**src/rtl/cache_pkg.sv**
```systemverilog
// -----------------------------------------------------------------------------
// cache_pkg
// Shared types and constants for the set-associative write-back data cache.
//   cache_state_e : controller states (IDLE, WRITE_BACK, ALLOCATE, REFILL)
//   BLOCK_WORDS   : 32-bit words per cache block (fixed by the 128-bit bus)
//   MEM_W/WORD_W  : memory bus and processor word widths
//   way_bits()    : width of a way index (at least one bit, even for WAYS=1)
// -----------------------------------------------------------------------------
package cache_pkg;

    typedef enum logic [1:0] {
        IDLE       = 2'd0,
        WRITE_BACK = 2'd1,
        ALLOCATE   = 2'd2,
        REFILL     = 2'd3
    } cache_state_e;

    localparam int BLOCK_WORDS = 4;
    localparam int MEM_W       = 128;
    localparam int WORD_W      = 32;
    localparam int ADDR_W      = 30;
    localparam int BLK_ADDR_W  = 28;

    function automatic int way_bits(input int ways);
        return (ways > 1) ? $clog2(ways) : 1;
    endfunction

endpackage

```
**src/rtl/cache_sa_wb_if.sv**
```systemverilog
// -----------------------------------------------------------------------------
// cache_sa_wb_if
// Bundles the processor-side (MEM stage) and memory-side signals of the cache.
//   proc_read/proc_write/proc_addr/proc_wdata : request from the pipeline
//   proc_rdata/proc_stall                     : load data and pipeline hold
//   mem_read/mem_write/mem_addr/mem_wdata     : block request to memory
//   mem_rdata/mem_ready                       : refill block and completion
// Modports:
//   slave  : the cache itself
//   master : the surrounding environment (pipeline plus block memory)
// -----------------------------------------------------------------------------
interface cache_sa_wb_if;
    import cache_pkg::*;

    logic                  proc_read;
    logic                  proc_write;
    logic [ADDR_W-1:0]     proc_addr;
    logic [WORD_W-1:0]     proc_wdata;
    logic [WORD_W-1:0]     proc_rdata;
    logic                  proc_stall;
    logic                  mem_read;
    logic                  mem_write;
    logic [BLK_ADDR_W-1:0] mem_addr;
    logic [MEM_W-1:0]      mem_wdata;
    logic [MEM_W-1:0]      mem_rdata;
    logic                  mem_ready;

    modport slave (
        input  proc_read, proc_write, proc_addr, proc_wdata, mem_rdata, mem_ready,
        output proc_rdata, proc_stall, mem_read, mem_write, mem_addr, mem_wdata
    );

    modport master (
        output proc_read, proc_write, proc_addr, proc_wdata, mem_rdata, mem_ready,
        input  proc_rdata, proc_stall, mem_read, mem_write, mem_addr, mem_wdata
    );

endinterface

```
**src/rtl/cache_lru.sv**
```systemverilog
// -----------------------------------------------------------------------------
// cache_lru
// True-LRU age tracking for every set. Each way holds an age in 0..WAYS-1;
// ages within a set always form a permutation, age 0 = most recently used.
// Ports:
//   clk, proc_reset : clock, asynchronous active-high reset
//   i_upd_en        : record an access to way i_upd_way of set i_set
//   i_set           : set being accessed / queried
//   i_upd_way       : way being accessed
//   o_victim        : way of set i_set whose age is WAYS-1 (least recent)
// -----------------------------------------------------------------------------
module cache_lru
    import cache_pkg::*;
#(
    parameter  int SET_BITS = 2,
    parameter  int WAYS     = 2,
    localparam int WAY_W    = way_bits(WAYS)
) (
    input  logic                clk,
    input  logic                proc_reset,
    input  logic                i_upd_en,
    input  logic [SET_BITS-1:0] i_set,
    input  logic [WAY_W-1:0]    i_upd_way,
    output logic [WAY_W-1:0]    o_victim
);

    localparam int SETS = 1 << SET_BITS;

    logic [WAY_W-1:0] r_age [SETS][WAYS];
    logic [WAY_W-1:0] w_old_age;
    logic [WAY_W-1:0] w_victim;

    assign w_old_age = r_age[i_set][i_upd_way];

    // Age update: accessed way becomes youngest, younger ways age by one.
    // Reset seeds each set with ages equal to the way index so the set
    // starts out as a valid permutation (all-zero ages would never age).
    always_ff @(posedge clk or posedge proc_reset) begin
        if (proc_reset) begin
            for (int s = 0; s < SETS; s++) begin
                for (int w = 0; w < WAYS; w++) begin
                    r_age[s][w] <= WAY_W'(w);
                end
            end
        end else if (i_upd_en) begin
            for (int w = 0; w < WAYS; w++) begin
                if (WAY_W'(w) == i_upd_way) begin
                    r_age[i_set][w] <= {WAY_W{1'b0}};
                end else if (r_age[i_set][w] < w_old_age) begin
                    r_age[i_set][w] <= r_age[i_set][w] + WAY_W'(1);
                end
            end
        end
    end

    // Victim lookup: the unique way carrying the oldest age.
    always_comb begin
        w_victim = {WAY_W{1'b0}};
        for (int w = 0; w < WAYS; w++) begin
            w_victim = (r_age[i_set][w] == WAY_W'(WAYS - 1)) ? WAY_W'(w) : w_victim;
        end
    end

    assign o_victim = w_victim;

endmodule

```
**src/rtl/cache_sa_wb.sv**
```systemverilog
// -----------------------------------------------------------------------------
// cache_sa_wb
// Set-associative, write-back, write-allocate data cache between the MEM
// stage and a 128-bit block memory. Blocks are 4 x 32-bit words.
// Ports:
//   clk, proc_reset : clock, asynchronous active-high reset
//   bus             : cache_sa_wb_if.slave (processor and memory signals)
//   hit_cnt/miss_cnt: performance counters, present only when the macro
//                     CACHE_PERF_CNT_EN is defined
// Parameters:
//   SET_BITS : log2(number of sets); index = proc_addr[SET_BITS+1:2]
//   WAYS     : associativity, 1, 2 or 4
// Memory-side outputs are registered; proc_rdata/proc_stall are combinational.
// -----------------------------------------------------------------------------
module cache_sa_wb
    import cache_pkg::*;
#(
    parameter int SET_BITS = 2,
    parameter int WAYS     = 2
) (
    input  logic         clk,
    input  logic         proc_reset,
    cache_sa_wb_if.slave bus
`ifdef CACHE_PERF_CNT_EN
    ,
    output logic [31:0]  hit_cnt,
    output logic [31:0]  miss_cnt
`endif
);

    localparam int TAG_W = 28 - SET_BITS;
    localparam int SETS  = 1 << SET_BITS;
    localparam int WAY_W = way_bits(WAYS);

    // Cache storage, indexed [way][set]
    logic                  r_valid [WAYS][SETS];
    logic                  r_dirty [WAYS][SETS];
    logic [TAG_W-1:0]      r_tag   [WAYS][SETS];
    logic [MEM_W-1:0]      r_data  [WAYS][SETS];

    cache_state_e          r_state;
    cache_state_e          w_state_nx;

    logic                  r_mem_read,  w_mem_read_nx;
    logic                  r_mem_write, w_mem_write_nx;
    logic [BLK_ADDR_W-1:0] r_mem_addr,  w_mem_addr_nx;
    logic [MEM_W-1:0]      r_mem_wdata, w_mem_wdata_nx;

    logic [BLK_ADDR_W-1:0] r_miss_blk;
    logic [WAY_W-1:0]      r_victim;

    logic [SET_BITS-1:0]   w_index;
    logic [TAG_W-1:0]      w_tag;
    logic [1:0]            w_off;
    logic [SET_BITS-1:0]   w_miss_index;
    logic [TAG_W-1:0]      w_miss_tag;

    logic                  w_req;
    logic [WAYS-1:0]       w_way_match;
    logic                  w_hit;
    logic [WAY_W-1:0]      w_hit_way;
    logic [MEM_W-1:0]      w_hit_block;
    logic [WAY_W-1:0]      w_lru_victim;
    logic [WAY_W-1:0]      w_victim;

    logic                  w_miss_det;
    logic                  w_fill;
    logic                  w_wr_hit;
    logic                  w_lru_upd;

    assign w_index      = bus.proc_addr[SET_BITS+1:2];
    assign w_tag        = bus.proc_addr[29:SET_BITS+2];
    assign w_off        = bus.proc_addr[1:0];
    assign w_miss_index = r_miss_blk[SET_BITS-1:0];
    assign w_miss_tag   = r_miss_blk[BLK_ADDR_W-1:SET_BITS];
    assign w_req        = bus.proc_read | bus.proc_write;

    // Tag compare across all ways of the addressed set.
    always_comb begin
        w_way_match = {WAYS{1'b0}};
        w_hit_way   = {WAY_W{1'b0}};
        for (int w = 0; w < WAYS; w++) begin
            w_way_match[w] = r_valid[w][w_index] && (r_tag[w][w_index] == w_tag);
            w_hit_way      = w_way_match[w] ? WAY_W'(w) : w_hit_way;
        end
    end

    assign w_hit       = |w_way_match;
    assign w_hit_block = r_data[w_hit_way][w_index];

    // Victim: lowest-index invalid way wins over the LRU choice.
    always_comb begin
        w_victim = w_lru_victim;
        for (int w = WAYS - 1; w >= 0; w--) begin
            w_victim = r_valid[w][w_index] ? w_victim : WAY_W'(w);
        end
    end

    generate
        if (WAYS > 1) begin : g_lru
            cache_lru #(
                .SET_BITS (SET_BITS),
                .WAYS     (WAYS)
            ) u_lru (
                .clk        (clk),
                .proc_reset (proc_reset),
                .i_upd_en   (w_lru_upd),
                .i_set      (w_index),
                .i_upd_way  (w_hit_way),
                .o_victim   (w_lru_victim)
            );
        end else begin : g_no_lru
            assign w_lru_victim = {WAY_W{1'b0}};
        end
    endgenerate

    // Next-state and next memory-side register values.
    always_comb begin
        w_state_nx     = r_state;
        w_mem_read_nx  = r_mem_read;
        w_mem_write_nx = r_mem_write;
        w_mem_addr_nx  = r_mem_addr;
        w_mem_wdata_nx = r_mem_wdata;
        w_miss_det     = 1'b0;
        w_fill         = 1'b0;
        w_wr_hit       = 1'b0;
        w_lru_upd      = 1'b0;
        case (r_state)
            IDLE: begin
                w_mem_read_nx  = 1'b0;
                w_mem_write_nx = 1'b0;
                w_mem_addr_nx  = {BLK_ADDR_W{1'b0}};
                w_mem_wdata_nx = {MEM_W{1'b0}};
                if (w_req && w_hit) begin
                    w_lru_upd = 1'b1;
                    w_wr_hit  = bus.proc_write;
                end else if (w_req) begin
                    w_miss_det = 1'b1;
                    // Only valid ways can be dirty, so dirty alone decides.
                    if (r_dirty[w_victim][w_index]) begin
                        w_state_nx     = WRITE_BACK;
                        w_mem_write_nx = 1'b1;
                        w_mem_addr_nx  = {r_tag[w_victim][w_index], w_index};
                        w_mem_wdata_nx = r_data[w_victim][w_index];
                    end else begin
                        w_state_nx    = ALLOCATE;
                        w_mem_read_nx = 1'b1;
                        w_mem_addr_nx = bus.proc_addr[29:2];
                    end
                end else begin
                    w_state_nx = IDLE;
                end
            end
            WRITE_BACK: begin
                if (bus.mem_ready) begin
                    w_state_nx     = ALLOCATE;
                    w_mem_write_nx = 1'b0;
                    w_mem_read_nx  = 1'b1;
                    w_mem_addr_nx  = r_miss_blk;
                    w_mem_wdata_nx = {MEM_W{1'b0}};
                end else begin
                    w_state_nx = WRITE_BACK;
                end
            end
            ALLOCATE: begin
                if (bus.mem_ready) begin
                    w_state_nx    = REFILL;
                    w_fill        = 1'b1;
                    w_mem_read_nx = 1'b0;
                    w_mem_addr_nx = {BLK_ADDR_W{1'b0}};
                end else begin
                    w_state_nx = ALLOCATE;
                end
            end
            REFILL: begin
                w_state_nx     = IDLE;
                w_mem_read_nx  = 1'b0;
                w_mem_write_nx = 1'b0;
                w_mem_addr_nx  = {BLK_ADDR_W{1'b0}};
                w_mem_wdata_nx = {MEM_W{1'b0}};
            end
            default: begin
                w_state_nx     = IDLE;
                w_mem_read_nx  = 1'b0;
                w_mem_write_nx = 1'b0;
                w_mem_addr_nx  = {BLK_ADDR_W{1'b0}};
                w_mem_wdata_nx = {MEM_W{1'b0}};
            end
        endcase
    end

    // State register.
    always_ff @(posedge clk or posedge proc_reset) begin
        if (proc_reset) begin
            r_state <= IDLE;
        end else begin
            r_state <= w_state_nx;
        end
    end

    // Registered memory-side outputs; the async reset drops requests at once.
    always_ff @(posedge clk or posedge proc_reset) begin
        if (proc_reset) begin
            r_mem_read  <= 1'b0;
            r_mem_write <= 1'b0;
            r_mem_addr  <= {BLK_ADDR_W{1'b0}};
            r_mem_wdata <= {MEM_W{1'b0}};
        end else begin
            r_mem_read  <= w_mem_read_nx;
            r_mem_write <= w_mem_write_nx;
            r_mem_addr  <= w_mem_addr_nx;
            r_mem_wdata <= w_mem_wdata_nx;
        end
    end

    // Miss context: the fill works from these, not from proc_addr.
    always_ff @(posedge clk or posedge proc_reset) begin
        if (proc_reset) begin
            r_miss_blk <= {BLK_ADDR_W{1'b0}};
            r_victim   <= {WAY_W{1'b0}};
        end else if (w_miss_det) begin
            r_miss_blk <= bus.proc_addr[29:2];
            r_victim   <= w_victim;
        end
    end

    // Storage update: block refill or single-word write merge.
    always_ff @(posedge clk or posedge proc_reset) begin
        if (proc_reset) begin
            for (int w = 0; w < WAYS; w++) begin
                for (int s = 0; s < SETS; s++) begin
                    r_valid[w][s] <= 1'b0;
                    r_dirty[w][s] <= 1'b0;
                    r_tag[w][s]   <= {TAG_W{1'b0}};
                    r_data[w][s]  <= {MEM_W{1'b0}};
                end
            end
        end else if (w_fill) begin
            r_data[r_victim][w_miss_index]  <= bus.mem_rdata;
            r_valid[r_victim][w_miss_index] <= 1'b1;
            r_dirty[r_victim][w_miss_index] <= 1'b0;
            r_tag[r_victim][w_miss_index]   <= w_miss_tag;
        end else if (w_wr_hit) begin
            r_data[w_hit_way][w_index][{w_off, 5'd0} +: WORD_W] <= bus.proc_wdata;
            r_dirty[w_hit_way][w_index] <= 1'b1;
        end
    end

    assign bus.proc_rdata = w_hit ? w_hit_block[{w_off, 5'd0} +: WORD_W] : {WORD_W{1'b0}};
    assign bus.proc_stall = w_req & ((r_state != IDLE) | ~w_hit);
    assign bus.mem_read   = r_mem_read;
    assign bus.mem_write  = r_mem_write;
    assign bus.mem_addr   = r_mem_addr;
    assign bus.mem_wdata  = r_mem_wdata;

`ifdef CACHE_PERF_CNT_EN
    logic        r_after_refill;
    logic [31:0] r_hit_cnt;
    logic [31:0] r_miss_cnt;
    logic        w_hit_access;

    assign w_hit_access = (r_state == IDLE) & w_req & w_hit;

    // Hit/miss counters; the re-hit right after a refill belongs to the miss.
    always_ff @(posedge clk or posedge proc_reset) begin
        if (proc_reset) begin
            r_after_refill <= 1'b0;
            r_hit_cnt      <= 32'd0;
            r_miss_cnt     <= 32'd0;
        end else begin
            r_after_refill <= (r_state == REFILL);
            if (w_hit_access && !r_after_refill) begin
                r_hit_cnt <= r_hit_cnt + 32'd1;
            end
            if (w_miss_det) begin
                r_miss_cnt <= r_miss_cnt + 32'd1;
            end
        end
    end

    assign hit_cnt  = r_hit_cnt;
    assign miss_cnt = r_miss_cnt;
`endif

endmodule

```
**src/flat_wrapper.sv**
```systemverilog
// flat-port wrapper written by rule: the top's interface ports become plain ports
module cache_sa_wb_flat import cache_pkg::*;
#(
    parameter int SET_BITS = 2,
    parameter int WAYS     = 2
)
  (clk, proc_reset, bus_proc_read, bus_proc_write, bus_proc_addr, bus_proc_wdata, bus_mem_rdata, bus_mem_ready, bus_proc_rdata, bus_proc_stall, bus_mem_read, bus_mem_write, bus_mem_addr, bus_mem_wdata);
  cache_sa_wb_if bus_i ();
  input  logic clk;
  input  logic proc_reset;
  input wire logic [$bits(bus_i.proc_read)-1:0] bus_proc_read;
  input wire logic [$bits(bus_i.proc_write)-1:0] bus_proc_write;
  input wire logic [$bits(bus_i.proc_addr)-1:0] bus_proc_addr;
  input wire logic [$bits(bus_i.proc_wdata)-1:0] bus_proc_wdata;
  input wire logic [$bits(bus_i.mem_rdata)-1:0] bus_mem_rdata;
  input wire logic [$bits(bus_i.mem_ready)-1:0] bus_mem_ready;
  output wire logic [$bits(bus_i.proc_rdata)-1:0] bus_proc_rdata;
  output wire logic [$bits(bus_i.proc_stall)-1:0] bus_proc_stall;
  output wire logic [$bits(bus_i.mem_read)-1:0] bus_mem_read;
  output wire logic [$bits(bus_i.mem_write)-1:0] bus_mem_write;
  output wire logic [$bits(bus_i.mem_addr)-1:0] bus_mem_addr;
  output wire logic [$bits(bus_i.mem_wdata)-1:0] bus_mem_wdata;
  assign bus_i.proc_read = bus_proc_read;
  assign bus_i.proc_write = bus_proc_write;
  assign bus_i.proc_addr = bus_proc_addr;
  assign bus_i.proc_wdata = bus_proc_wdata;
  assign bus_i.mem_rdata = bus_mem_rdata;
  assign bus_i.mem_ready = bus_mem_ready;
  assign bus_proc_rdata = bus_i.proc_rdata;
  assign bus_proc_stall = bus_i.proc_stall;
  assign bus_mem_read = bus_i.mem_read;
  assign bus_mem_write = bus_i.mem_write;
  assign bus_mem_addr = bus_i.mem_addr;
  assign bus_mem_wdata = bus_i.mem_wdata;
  cache_sa_wb #(.SET_BITS(SET_BITS), .WAYS(WAYS)) u_core (.clk(clk), .proc_reset(proc_reset), .bus(bus_i));
endmodule
```
**config.mk**
```make
export PLATFORM = ihp-sg13g2
export DESIGN_NAME = cache_sa_wb_flat
export DESIGN_NICKNAME = d
export VERILOG_FILES = /design/src/rtl/cache_pkg.sv /design/src/rtl/cache_sa_wb_if.sv /design/src/rtl/cache_lru.sv /design/src/rtl/cache_sa_wb.sv /design/src/flat_wrapper.sv
export SDC_FILE = /design/constraint.sdc
export NUM_CORES = 2
export LEC_CHECK = 0
export ABC_AREA = 1
export BUFFER_PORTS_ARGS = -buffer_cell sg13g2_buf_2
export CAP_MARGIN = 20
export CORE_MARGIN = 18
export CORE_UTILIZATION = 50
export DETAILED_ROUTE_END_ITERATION = 10
export PLACE_DENSITY = 0.69
export SYNTH_ARGS = -nofsm -noshare
export SYNTH_HDL_FRONTEND = slang
export SYNTH_SLANG_ARGS = --single-unit
```
**constraint.sdc**
```tcl
create_clock -name clk -period 36.4 [get_ports clk]
set_input_delay 1.82 -clock clk [delete_from_list [all_inputs] [get_ports clk]]
set_output_delay 1.82 -clock clk [all_outputs]
set_load 0.01 [all_outputs]
```
==> flow_summary.html <==
<table>
<tr><th>Metric</th><th>Value</th></tr>
<tr><th colspan="2">Run status</th></tr>
<tr><td>Run status</td><td>finished, violations left</td></tr>
<tr><td>Violated checks</td><td>fanout limit</td></tr>
<tr><th colspan="2">Power and ir drop</th></tr>
<tr><td>Reg power frac</td><td>0.541</td></tr>
<tr><td>Total Power Consumption</td><td>between 5 and 6 mW</td></tr>
<tr><td>Clock network fraction of total power</td><td>0.273</td></tr>
<tr><td>Switching power share of the total</td><td>0.255</td></tr>
<tr><td>Share of power burned in combinational logic</td><td>0.186</td></tr>
<tr><td>PD cells</td><td>33.3 nW/µm²</td></tr>
<tr><td>Internal power</td><td>approximately 4.0 mW</td></tr>
<tr><td>Power spent charging and discharging nets</td><td>about 1.4 mW</td></tr>
<tr><td>Leakage power</td><td>between 9000 and 10000 nW</td></tr>
<tr><td>Largest vdd supply drop</td><td>1280 µV</td></tr>
<tr><th colspan="2">Floorplanning</th></tr>
<tr><td>Std-Cell Core Area</td><td>between 300000 and 400000 µm²</td></tr>
<tr><td>Number of tap instances</td><td>0</td></tr>
<tr><td>Area of the die</td><td>~350000 µm²</td></tr>
<tr><td>Vert. Die Dim</td><td>roughly 600 µm</td></tr>
<tr><td>Number of placement rows</td><td>145</td></tr>
<tr><td>Initial standard-cell utilization of the core</td><td>0.503</td></tr>
<tr><td>Top-level port count</td><td>between 300 and 400</td></tr>
<tr><td>Die width</td><td>between 500 and 600 µm</td></tr>
<tr><th colspan="2">Clock network</th></tr>
<tr><td>Insertion delay to the later sink of the worst-skew pair</td><td>about 0.47 ns</td></tr>
<tr><td>CTS tree</td><td>built</td></tr>
<tr><td>Post-cts sizing count</td><td>0</td></tr>
<tr><td>Clock-pin slew on the worst setup and hold paths</td><td>around 0.030 ns</td></tr>
<tr><td>Number of buffers inserted by hold repair at cts</td><td>0</td></tr>
<tr><td>Clk sink count</td><td>about 1.4k</td></tr>
<tr><td>Root Buffer</td><td>buf_16</td></tr>
<tr><td>Clock buffer count from CTS</td><td>230</td></tr>
<tr><td>Number of buffers on the longest clock path</td><td>4</td></tr>
<tr><td>Post-CTS Repair Setup Buffers</td><td>0</td></tr>
<tr><td>H-tree depth</td><td>5</td></tr>
<tr><th colspan="2">Yosys</th></tr>
<tr><td>Most frequent cell after synthesis</td><td>nand2_1</td></tr>
<tr><td>Area contributors post-synth</td><td>dfrbpq_1 (47%), nand2_1 (13%), o21ai_1 (11%), a22oi_1 (6.0%), buf_1 (3.2%)</td></tr>
<tr><td>Top_reg_cell synth</td><td>dfrbpq_1</td></tr>
<tr><td>Portion of the post-synthesis area used by sequential elements</td><td>0.466</td></tr>
<tr><td>Number of cells produced by synthesis</td><td>about 11k</td></tr>
<tr><td>Flops &amp; latches, synth</td><td>approximately 1.4k</td></tr>
<tr><td>Post-synth top cells</td><td>nand2_1 (2653), o21ai_1 (1763), dfrbpq_1 (1445)</td></tr>
<tr><td>Average size of a mapped cell</td><td>~14 µm²</td></tr>
<tr><td>Syn Nets</td><td>between 10k and 15k</td></tr>
<tr><td>Synth Cell Area</td><td>between 150000 and 200000 µm²</td></tr>
<tr><td>Synth top area share</td><td>0.466</td></tr>
<tr><td>Most area-hungry cell type in the Yosys netlist</td><td>dfrbpq_1</td></tr>
<tr><td>Ys Warns</td><td>1</td></tr>
<tr><td>Unique masters post-synth</td><td>34</td></tr>
<tr><th colspan="2">Setup path</th></tr>
<tr><td>Register-to-Register Path Depth</td><td>15</td></tr>
<tr><td>Critical path capture point type</td><td>primary output</td></tr>
<tr><td>Standard cell with the maximum stage delay on the critical path</td><td>inv_1</td></tr>
<tr><td>Arr. time, crit path</td><td>approximately 5.7 ns</td></tr>
<tr><td>Crit-path max FO</td><td>8</td></tr>
<tr><td>Critical Path Source</td><td>bus_proc_addr[3]</td></tr>
<tr><td>Worst r2r dst</td><td>u_core.r_data[149]</td></tr>
<tr><td>Largest stage delay on the critical path</td><td>roughly 0.32 ns</td></tr>
<tr><td>Path type of the worst setup path</td><td>input port to primary output</td></tr>
<tr><td>Slack of the worst reg-to-reg path</td><td>between 30 and 40 ns</td></tr>
<tr><td>Critical path destination</td><td>bus_proc_rdata[26]</td></tr>
<tr><td>Kind of launch point of the worst setup path</td><td>input port</td></tr>
<tr><td>RR Startpoint</td><td>u_core.r_state[1]</td></tr>
<tr><td>Required time worst endpoint</td><td>approximately 35 ns</td></tr>
<tr><td>Crit path cell chain</td><td>buf_2 -&gt; buf_1 -&gt; buf_1 -&gt; inv_16 -&gt; buf_1 -&gt; nand2_2 -&gt; buf_1 -&gt; nor2b_1 -&gt; nor2_2 -&gt; nand2_2 -&gt; nand2_1 -&gt; nand2_1 -&gt; nand2b_1 -&gt; nor2_1 -&gt; nand2_1 -&gt; nor2_1 -&gt; nand2_1 -&gt; inv_1 -&gt; nor2_1 -&gt; buf_1 -&gt; buf_1 -&gt; nand2_1 -&gt; o21ai_1 -&gt; buf_2</td></tr>
<tr><td>Cell seen most often among critical-path stages</td><td>buf_1</td></tr>
<tr><th colspan="2">Cells and area</th></tr>
<tr><td>Fraction of final layout cells sized beyond drive strength 1</td><td>0.0769</td></tr>
<tr><td>Area overhead of the layout relative to synthesis</td><td>7.39%</td></tr>
<tr><td>Sequential cell area</td><td>roughly 70000 µm²</td></tr>
<tr><td>Net count reported at finish</td><td>around 12k</td></tr>
<tr><td>Filler instances</td><td>17.1k</td></tr>
<tr><td>Multi-input combinational cell area</td><td>around 63000 µm²</td></tr>
<tr><td>Number of inserted diodes</td><td>0</td></tr>
<tr><th colspan="2">STA</th></tr>
<tr><td>Post-route clock period utilization</td><td>0.206</td></tr>
<tr><td>Final clock skew</td><td>around 0.046 ns</td></tr>
<tr><td>Minimum clock period</td><td>between 7 and 8 ns</td></tr>
<tr><td>Fin. max-slew vios</td><td>0</td></tr>
<tr><td>Max-fanout violation count</td><td>1</td></tr>
<tr><td>Transition time of the tightest slew-check pin</td><td>1.70 ns</td></tr>
<tr><td>Maximum operating frequency</td><td>roughly 0.13 GHz</td></tr>
<tr><td>Rel. slew slack</td><td>0.323</td></tr>
<tr><td>Setup repair after global routing missed its margin</td><td>false</td></tr>
<tr><td>Number of failing hold endpoints at the final stage</td><td>0</td></tr>
<tr><td># setup viols final</td><td>0</td></tr>
<tr><td>TNS Setup</td><td>0 ns</td></tr>
<tr><th colspan="2">Detailed routing</th></tr>
<tr><td>Number of violations reported at the end of detailed-routing iteration 0</td><td>around 8k</td></tr>
<tr><td>Metal2 wire length</td><td>a little over 200000 µm</td></tr>
<tr><td>Wire length after detailed routing</td><td>between 400000 and 500000 µm</td></tr>
<tr><td>ANT nets after route</td><td>0</td></tr>
<tr><td>Number of detailed-route iterations in the first pass</td><td>5</td></tr>
<tr><td>Routed Metal4 length</td><td>roughly 56000 µm</td></tr>
<tr><td>Number of remaining DRC errors</td><td>0</td></tr>
<tr><td>Wire length on Metal3</td><td>about 190000 µm</td></tr>
<tr><td>Drt via density</td><td>between 7 and 8</td></tr>
<tr><td>Vias after detailed routing</td><td>84.6k</td></tr>
<tr><td>Routed wire length per instance</td><td>just under 40 µm</td></tr>
<tr><th colspan="2">GRT</th></tr>
<tr><td>Via count of the first global-routing pass</td><td>about 79k</td></tr>
<tr><td>Wire length of the first global-routing pass</td><td>around 640000 µm</td></tr>
<tr><td>Total global-route track usage</td><td>0.162</td></tr>
<tr><td>Maximum number of pins on one net before global-route repair</td><td>17</td></tr>
<tr><td>Antenna violations before repair</td><td>1</td></tr>
<tr><td>Total overflow reported by the global router</td><td>0</td></tr>
<tr><th colspan="2">Placement</th></tr>
<tr><td>Half-perimeter wire length after detailed placement</td><td>367000 µm</td></tr>
<tr><td>Number of port buffers</td><td>between 300 and 400</td></tr>
<tr><td>Routability Congestion</td><td>between 0.5 and 0.6</td></tr>
<tr><th colspan="2">Run</th></tr>
<tr><td>Count of max-cap constraint violations</td><td>0</td></tr>
<tr><th colspan="2">Worst hold path</th></tr>
<tr><td>Cell depth of the worst hold path</td><td>1</td></tr>
<tr><td>Class of the tightest hold or removal check</td><td>flop to flop</td></tr>
</table>
[cell families (layout without fill, tap and decap cells)]
family	after synthesis	in the layout	synth area share
simple gates	4348	4348	0.225
buf+inv	1931	2860	0.119
mux	10	10	0.00119
xor+xnor	12	12	0.00115
compound gates	2945	2945	0.188
flops	1445	1445	0.466
[flip-flops by register name (all words and copies together) (netlist names)]
| signal | flops |
|---|---|
| u_core.r_data | 1024 |
| u_core.r_tag | 208 |
| u_core.bus.mem_wdata | 128 |
| u_core.bus.mem_addr | 28 |
| u_core.r_miss_blk | 28 |
| u_core.g_lru.u_lru.r_age | 8 |
| u_core.r_dirty | 8 |
| u_core.r_valid | 8 |
| u_core.r_state | 2 |
| u_core.bus.mem_read | 1 |
| u_core.bus.mem_write | 1 |
| u_core.r_victim | 1 |
[through the flow]
stage	area (µm²)	worst slack, ns	hold slack (ns)	utilization	std cells
floorplan	152000	10.20	0.262	-	10700
global placement	152000	29.00	0.273	0.504	11400
detailed placement	152000	28.97	0.276	0.504	11400
CTS	163000	29.00	0.283	0.540	11600
global route	163000	28.66	0.300	0.540	11600
finish	163000	28.90	0.285	0.540	11600
[placed cells by master (no fill, tap or decap), drive strengths merged]
master  Yosys  final
a22oi     843    843
nor4       21     21
inv       791    791
o21ai    1763   1763
nor2b      51     51
a221oi     56     56
and2      161    161
nor2      612    612
buf      1140   2069
nand3     463    463
nand2    2865   2865
nor3       39     39
dfrbpq   1445   1445
a21oi     280    280
a21o        3      3
mux2       10     10
nand2b     92     92
nand4      36     36
xor2        1      1
nand3b      7      7
xnor2      11     11
and3        1      1
[worst min-delay path by stage]
stage	end	slack [ns]	from
floorplan	u_core.r_data[103]	0.26	u_core.r_data[103]
global placement	u_core.r_valid[4]	0.27	u_core.r_valid[4]
detailed placement	u_core.r_valid[5]	0.28	u_core.r_valid[5]
CTS	u_core.r_valid[5]	0.28	u_core.r_valid[5]
global route	u_core.r_data[843]	0.30	u_core.r_data[843]
finish	u_core.r_valid[4]	0.29	u_core.r_valid[4]
[critical path, delay by kind of cell]
family | cells | cell delay (ns)
AOI/OAI and AO/OA | 1 | 0.17
buffers and inverters | 10 | 2.13
and+or+nand+nor | 13 | 1.55
[metal layers]
layer,track usage,vias to the layer above,part of all wire
Metal1,-,38300,-
Metal2,0.389,40700,0.45
Metal3,0.242,5425,0.42
Metal4,0.0317,149,0.12
Metal5,0.000858,-,0.0037
[area by class of cell]
class,instances,area share
Clock buffer,242,0.0671
Inverter,791,0.0268
Multi-Input combinational cell,7315,0.387
Timing Repair Buffer,1827,0.0855
Sequential cell,1445,0.434
[power by group through the flow]
stage / Combinational, mW / Clock [mW] / Sequential (mW)
finish: 1.01 / 1.48 / 2.94
CTS: 0.990 / 1.46 / 2.94
floorplan: 0.693 / 0 / 3.08
global placement: 0.962 / 0 / 2.95
global route: 1.10 / 1.52 / 2.97
detailed placement: 0.983 / 0 / 2.95
(Power assumes the default switching activity.)
